[src/rtl/lamp_fpu_issue_queue.sv]
// lamp_fpu_issue_queue: command FIFO and issue sequencer in front of the LAMP FPU core.
// Buffers up to DEPTH commands and issues ADD/SUB one at a time using the core's
// single-cycle-opcode protocol. Other opcodes are answered locally with a qNaN error
// response. Results are returned under a valid/ready handshake carrying a user tag.
// Ports:
//   clk, rst                 clock, synchronous active-high reset
//   flush_i                  drop queued and in-flight work
//   cmd_*                    upstream command channel (valid/ready)
//   fpu_*                    core-side opcode/operands/padv/flush and result inputs
//   rsp_*                    downstream response channel (valid/ready)
//   busy_o                   work queued, in progress, or response pending

package lamp_fpu_issue_queue_pkg;
   localparam int unsigned LAMP_FLOAT_DW = 16;
   localparam int unsigned OPCODE_W      = 4;
   localparam int unsigned RNDMODE_W     = 3;

   typedef logic [OPCODE_W-1:0]  opcodeFPU_t;
   typedef logic [RNDMODE_W-1:0] rndModeFPU_t;

   localparam opcodeFPU_t  FPU_IDLE = 4'd0;
   localparam opcodeFPU_t  FPU_ADD  = 4'd1;
   localparam opcodeFPU_t  FPU_SUB  = 4'd2;
   localparam opcodeFPU_t  FPU_MUL  = 4'd3;
   localparam rndModeFPU_t FPU_RNDMODE_NEAREST = 3'd0;

   localparam logic [LAMP_FLOAT_DW-1:0] LAMP_QNAN = 16'h7FC0;

   // Operation payload of one queued command
   typedef struct packed {
      opcodeFPU_t                opcode;
      rndModeFPU_t               rnd_mode;
      logic [LAMP_FLOAT_DW-1:0]  op1;
      logic [LAMP_FLOAT_DW-1:0]  op2;
   } fpu_cmd_t;
endpackage

module lamp_fpu_issue_queue
   import lamp_fpu_issue_queue_pkg::*;
#(
   parameter int unsigned DEPTH = 4,
   parameter int unsigned TAG_W = 4
) (
   input  logic                      clk,
   input  logic                      rst,
   input  logic                      flush_i,
   input  logic                      cmd_valid_i,
   output logic                      cmd_ready_o,
   input  logic [OPCODE_W-1:0]       cmd_opcode_i,
   input  logic [RNDMODE_W-1:0]      cmd_rndMode_i,
   input  logic [LAMP_FLOAT_DW-1:0]  cmd_op1_i,
   input  logic [LAMP_FLOAT_DW-1:0]  cmd_op2_i,
   input  logic [TAG_W-1:0]          cmd_tag_i,
   output logic [OPCODE_W-1:0]       fpu_opcode_o,
   output logic [RNDMODE_W-1:0]      fpu_rndMode_o,
   output logic [LAMP_FLOAT_DW-1:0]  fpu_op1_o,
   output logic [LAMP_FLOAT_DW-1:0]  fpu_op2_o,
   output logic                      fpu_padv_o,
   output logic                      fpu_flush_o,
   input  logic [LAMP_FLOAT_DW-1:0]  fpu_result_i,
   input  logic                      fpu_isResultValid_i,
   output logic                      rsp_valid_o,
   input  logic                      rsp_ready_i,
   output logic [LAMP_FLOAT_DW-1:0]  rsp_result_o,
   output logic [TAG_W-1:0]          rsp_tag_o,
   output logic                      rsp_err_o,
   output logic                      busy_o
);

   localparam int unsigned PTR_W = (DEPTH > 1) ? $clog2(DEPTH) : 1;
   localparam int unsigned CNT_W = $clog2(DEPTH) + 1;

   typedef enum logic [1:0] {S_IDLE, S_ISSUE, S_WAIT, S_ACK} state_t;

   fpu_cmd_t                  fifo_cmd [DEPTH];
   logic [TAG_W-1:0]          fifo_tag [DEPTH];
   logic [PTR_W-1:0]          wr_ptr, rd_ptr;
   logic [CNT_W-1:0]          count;

   state_t                    state, state_nxt;
   logic                      discard, discard_nxt;
   logic                      rej_pend;
   logic [RNDMODE_W-1:0]      iss_rnd;
   logic [LAMP_FLOAT_DW-1:0]  iss_op1, iss_op2;
   logic [TAG_W-1:0]          iss_tag;

   fpu_cmd_t                  head;
   logic                      head_supported;
   logic                      push, pop;
   logic                      load_core, load_rej;
   logic [OPCODE_W-1:0]       opcode_nxt;
   logic                      padv_nxt;

   // Upstream handshake; flush and reset both refuse new commands
   assign cmd_ready_o = (count < CNT_W'(DEPTH)) && !flush_i && !rst;
   assign push        = cmd_valid_i && cmd_ready_o;

   assign head           = fifo_cmd[rd_ptr];
   assign head_supported = (head.opcode == FPU_ADD) || (head.opcode == FPU_SUB);

   // Core must not start the op it is being shown this cycle
   assign fpu_flush_o = flush_i && (state == S_ISSUE) && !rst;

   // rej_pend covers the one cycle a filtered command spends between pop and response
   assign busy_o = (count != '0) || (state != S_IDLE) || rsp_valid_o || rej_pend;

   assign fpu_rndMode_o = iss_rnd;
   assign fpu_op1_o     = iss_op1;
   assign fpu_op2_o     = iss_op2;

   // Next state, pop decision and response load strobes
   always_comb begin
      state_nxt   = state;
      discard_nxt = discard;
      pop         = 1'b0;
      load_core   = 1'b0;
      load_rej    = rej_pend && !flush_i;
      case (state)
         S_IDLE: begin
            if ((count != '0) && !rsp_valid_o && !rej_pend && !flush_i) begin
               pop = 1'b1;
               if (head_supported) state_nxt = S_ISSUE;
            end
         end
         S_ISSUE: begin
            state_nxt = flush_i ? S_IDLE : S_WAIT;
         end
         S_WAIT: begin
            // The core cannot abort: remember the flush and let the op finish
            if (flush_i) discard_nxt = 1'b1;
            if (fpu_isResultValid_i) begin
               state_nxt = S_ACK;
               load_core = !(discard || flush_i);
            end
         end
         S_ACK: begin
            state_nxt   = S_IDLE;
            discard_nxt = 1'b0;
         end
         default: state_nxt = S_IDLE;
      endcase
      opcode_nxt = (state_nxt == S_ISSUE) ? head.opcode : FPU_IDLE;
      padv_nxt   = (state_nxt == S_ACK);
   end

   // FIFO storage (no reset needed; validity tracked by count)
   always_ff @(posedge clk) begin
      if (push) begin
         fifo_cmd[wr_ptr] <= '{opcode: cmd_opcode_i, rnd_mode: cmd_rndMode_i,
                               op1: cmd_op1_i, op2: cmd_op2_i};
         fifo_tag[wr_ptr] <= cmd_tag_i;
      end
   end

   // Control, issue register and response register
   always_ff @(posedge clk) begin
      if (rst) begin
         wr_ptr       <= '0;
         rd_ptr       <= '0;
         count        <= '0;
         state        <= S_IDLE;
         discard      <= 1'b0;
         rej_pend     <= 1'b0;
         iss_rnd      <= FPU_RNDMODE_NEAREST;
         iss_op1      <= '0;
         iss_op2      <= '0;
         iss_tag      <= '0;
         fpu_opcode_o <= FPU_IDLE;
         fpu_padv_o   <= 1'b0;
         rsp_valid_o  <= 1'b0;
         rsp_result_o <= '0;
         rsp_tag_o    <= '0;
         rsp_err_o    <= 1'b0;
      end else begin
         state        <= state_nxt;
         discard      <= discard_nxt;
         fpu_opcode_o <= opcode_nxt;
         fpu_padv_o   <= padv_nxt;
         rej_pend     <= pop && !head_supported;

         if (flush_i) begin
            wr_ptr <= '0;
            rd_ptr <= '0;
            count  <= '0;
         end else begin
            if (push) wr_ptr <= wr_ptr + PTR_W'(1);
            if (pop)  rd_ptr <= rd_ptr + PTR_W'(1);
            count <= count + CNT_W'(push) - CNT_W'(pop);
         end

         if (pop) begin
            iss_rnd <= head.rnd_mode;
            iss_op1 <= head.op1;
            iss_op2 <= head.op2;
            iss_tag <= fifo_tag[rd_ptr];
         end

         if (flush_i) begin
            rsp_valid_o <= 1'b0;
         end else if (load_core) begin
            rsp_valid_o  <= 1'b1;
            rsp_result_o <= fpu_result_i;
            rsp_tag_o    <= iss_tag;
            rsp_err_o    <= 1'b0;
         end else if (load_rej) begin
            rsp_valid_o  <= 1'b1;
            rsp_result_o <= LAMP_QNAN;
            rsp_tag_o    <= iss_tag;
            rsp_err_o    <= 1'b1;
         end else if (rsp_valid_o && rsp_ready_i) begin
            rsp_valid_o <= 1'b0;
         end
      end
   end

endmodule

[config.mk]
export PLATFORM = ihp-sg13g2
export DESIGN_NAME = lamp_fpu_issue_queue
export DESIGN_NICKNAME = d
export VERILOG_FILES = /design/src/rtl/lamp_fpu_issue_queue.sv
export SDC_FILE = /design/constraint.sdc
export NUM_CORES = 1
export LEC_CHECK = 0
export BUFFER_PORTS_ARGS = -buffer_cell sg13g2_buf_2
export CELL_PAD_IN_SITES_DETAIL_PLACEMENT = 1
export CELL_PAD_IN_SITES_GLOBAL_PLACEMENT = 1
export CORE_MARGIN = 20
export CORE_UTILIZATION = 54
export DETAILED_ROUTE_END_ITERATION = 10
export PLACE_DENSITY_LB_ADDON = 0.08
export RECOVER_POWER = 25
export SLEW_MARGIN = 20
export SYNTH_ARGS = -nofsm -noshare
export SYNTH_HDL_FRONTEND = slang
export SYNTH_SLANG_ARGS = --single-unit
export TNS_END_PERCENT = 20
[constraint.sdc]
create_clock -name clk -period 2.86 [get_ports clk]
set_clock_uncertainty 0.15 [all_clocks]
set_input_delay 0.572 -clock clk [delete_from_list [all_inputs] [get_ports clk]]
set_output_delay 0.572 -clock clk [all_outputs]
set_load 0.005 [all_outputs]
==> results_dict.tcl <==
set metrics [dict create \
    cts_buffer_depth 3 \
    routed_wl_um 35900 \
    max_stage_delay_ns 0.60 \
    setup_viol 0 \
    path_common_cell "buf_1" \
    cp.required_ns 2.86 \
    path_cells "buf_2 -> buf_1 -> nor3_1 -> buf_1 -> buf_1 -> nand2_1 -> a21oi_1" \
    timing.fmax_mhz 470.0 \
    grt_max_degree 9 \
    cts_made_buffers 41 \
    crit_type "input pin to flop" \
    status "finished, final reports clean" \
    power_density_nw_per_um2 343.2 \
    holdCritPathClass "flop to flop" \
    core-area_um2 36560 \
    path_buf_inv 4 \
    post-synth-top-area-fraction_pct 60.54 \
    maxSlewHeadroom_pct 71.29 \
    die_w_um 233.9 \
    rsz0062_at_grt "no" \
    cp_max_fo 8 \
    die_y_um 233.9 \
    synthTopCellsByCount "251 x dfrbpq_1, 177 x mux2_1, 87 x nand2_1" \
    tightest_slew_ns 0.7200 \
    muxShareOfSynthArea_pct 23.69 \
    tns_ns 0 \
    synth_simple_gate_area_share_pct 7.530 \
    ys_types 31 \
    syn-cell-area_um2 20310 \
    cp_slowest_cell "nor3_1" \
    clk_latency_ns 0.29 \
    cts_resized 0 \
    dp_hpwl_um 27290 \
    htreeDepth 3 \
    crit_arrival_ns 2.12 \
    irDropWorstVdd_mv 4.902 \
    finalCriticalPeriod_ns 2.128 \
    taps 0 \
    yosysWarnings 1 \
    ys_top_cells_by_area "dfrbpq_1 61%, mux2_1 16%, mux4_1 7.9%, nand2_1 3.1%, a21oi_1 2.4%" \
    grt_usage_pct 8.748 \
    grt_pass1_wl_um 55500 \
    die-area_um2 54730 \
    rows 50 \
    area_delta_synth_final_pct 19.99 \
    postSynthCellCount 775 \
    p_comb_share_pct 4.7 \
    synth_compound_area_share_pct 2.733 \
    drt_first_pass_iters 4 \
    synth_largest_area_cell "dfrbpq_1" \
    grt_overflow_total 0 \
    viasPerCell 5.507 \
    drc_errors 0 \
    synth_top_flop_cell "dfrbpq_1" \
    power_leakage_nw 808.4 \
    slew_violations 0 \
    worst_r2r_startpoint "state[1]" \
    ys_seq_elements 251 \
    cp_top_family "buffers and inverters" \
    synth_xor_area_share_pct 0.2144 \
    start_kind "input pin" \
    diodes 0 \
    power_w 0.008366 \
    wl_per_cell_um 29.67 \
    detail-route-antenna-nets 0 \
    yosysSeqAreaShare_pct 60.54 \
    cts_hold_buf 0 \
    syn_avg_cell_area_um2 26.21 \
    p_clk_share_pct 34.7 \
    worst_hold_startpoint "discard" \
    crit_start "flush_i" \
    antenna_found_initial 0 \
    clkTransAtPathRegs_ns 0.02 \
    seqPwrFrac_pct 60.7 \
    fin_crit_sh_pct 74.39 \
    end_kind "flop" \
    switching_share_pct 14.65 \
    clock-root-buffer "buf_8" \
    place.gp.congestion 0.5180 \
    layout-drive-gt1-share_pct 9.835 \
    final_nets 1276 \
    dr_total_vias 6664 \
    synth_most_common_cell "dfrbpq_1" \
    cts_tree "done" \
    cts_setup_buffers 0 \
    cap_violations 0 \
    numClockSinks 251 \
    internal-power_w 0.007139 \
    io_pins 130 \
    start_util_pct 55.56 \
    drt_iter0_markers 296 \
    p_sw_w 0.001226 \
    io_buffers 129 \
    grt_pass1_vias 7502 \
    finalHoldViolations 0 \
    drv_fanout 0 \
    synth_comb_area_leader "multiplexers" \
]
-- path summary, 6_finish.rpt --
path	endpoint	slack, ns	cells after the start
worst max-delay path	fpu_op2_o[9]	0.73	7
worst min-delay path	discard	0.14	2
worst max register to register	fpu_op2_o[9]	0.75	6
worst min register to register	discard	0.14	2
-- state kept, by name, indices dropped and copies added (netlist names), named ones only --
name           flops
wr_ptr             2
count              3
fpu_opcode_o       4
rsp_valid_o        1
discard            1
fpu_rndMode_o      3
fifo_tag          16
fifo_cmd         156
iss_tag            4
rej_pend           1
rd_ptr             2
state              2
rsp_tag_o          4
fpu_op1_o         16
rsp_err_o          1
fpu_op2_o         16
fpu_padv_o         1
rsp_result_o      16
-- power groups by stage --
stage	combinational, W	sequential [W]	clock (W)
after floorplan	0.000295	0.00509	0
after global placement	0.000374	0.00511	0
after detailed placement	0.000382	0.00511	0
after CTS	0.000389	0.00508	0.00293
after global routing	0.000430	0.00509	0.00306
final	0.000390	0.00508	0.00290
-- placed cells by master (no fill, tap or decap) --
master / synthesis / layout
nand2b_1: 4 / 4
o21ai_1: 6 / 6
mux2_1: 177 / 177
and2_1: 3 / 3
nand3_1: 3 / 3
tielo: 1 / 2
mux4_1: 42 / 42
nor2b_1: 8 / 8
or4_1: 1 / 1
xnor2_1: 3 / 3
or2_1: 8 / 8
nor2_2: 3 / 2
nand3b_1: 12 / 12
a22oi_1: 1 / 1
or3_1: 1 / 1
tiehi: 1 / 251
buf_16: 9 / 33
buf_8: 9 / 9
dfrbpq_1: 251 / 251
nand2b_2: 1 / 1
nor2_1: 18 / 19
nand2_1: 87 / 87
buf_2: 10 / 70
nor4_2: 2 / 2
a21oi_1: 54 / 54
and3_1: 1 / 1
nor3_2: 3 / 2
buf_1: 16 / 131
nor3_1: 22 / 23
inv_1: 3 / 3
-- worst reg2reg max path, stage delays in order (launching register included) --
cell and delay [ns]:
dfrbpq_1 0.23, or4_1 0.26, nor3_1 0.58, buf_1 0.31, buf_1 0.23, nand2_1 0.10, a21oi_1 0.10
-- metal layers --
layer   vias up  wire [um]  track usage (%)
Metal5        -          6                0
Metal4        2        220                0
Metal3       43      15630            13.82
Metal2     2993      20050            22.05
Metal1     3626          -                -
-- cell families (layout without fill, tap and decap cells) --
family                    after synthesis  after routing
AOI/OAI and AO/OA                      61             61
xor gates and xnor gates                3              3
buffers and inverters                  62            246
DFF                                   251            251
muxes                                 219            219
other                                   2            253
and+or+nand+nor                       177            177
-- cell type report --
cell class                 instances  area (um^2)
sequential                       251        12300
fill                            2024        12190
multi-input combinational        460         6929
tie                              253         1836
clock buffer                      42         1709
timing repair buffer             201         1586
inverter                           3        16.33
-- through the flow --
| step | hold WS, ns | worst slack (ns) | cells | util [%] | instance area (um^2) |
|---|---|---|---|---|---|
| after floorplan | 0.1104 | 1.113 | 1026 | - | 22130 |
| final | 0.1355 | 0.7324 | 1210 | 66.66 | 24370 |
| after detailed placement | 0.1342 | 0.5402 | 1168 | 62.33 | 22790 |
| after global routing | 0.1501 | 0.5351 | 1210 | 66.66 | 24370 |
| after CTS | 0.1399 | 0.8142 | 1210 | 67.01 | 24500 |
| after global placement | 0.1197 | 0.6474 | 1168 | 62.33 | 22790 |
Power figures use the tool's default switching activity.
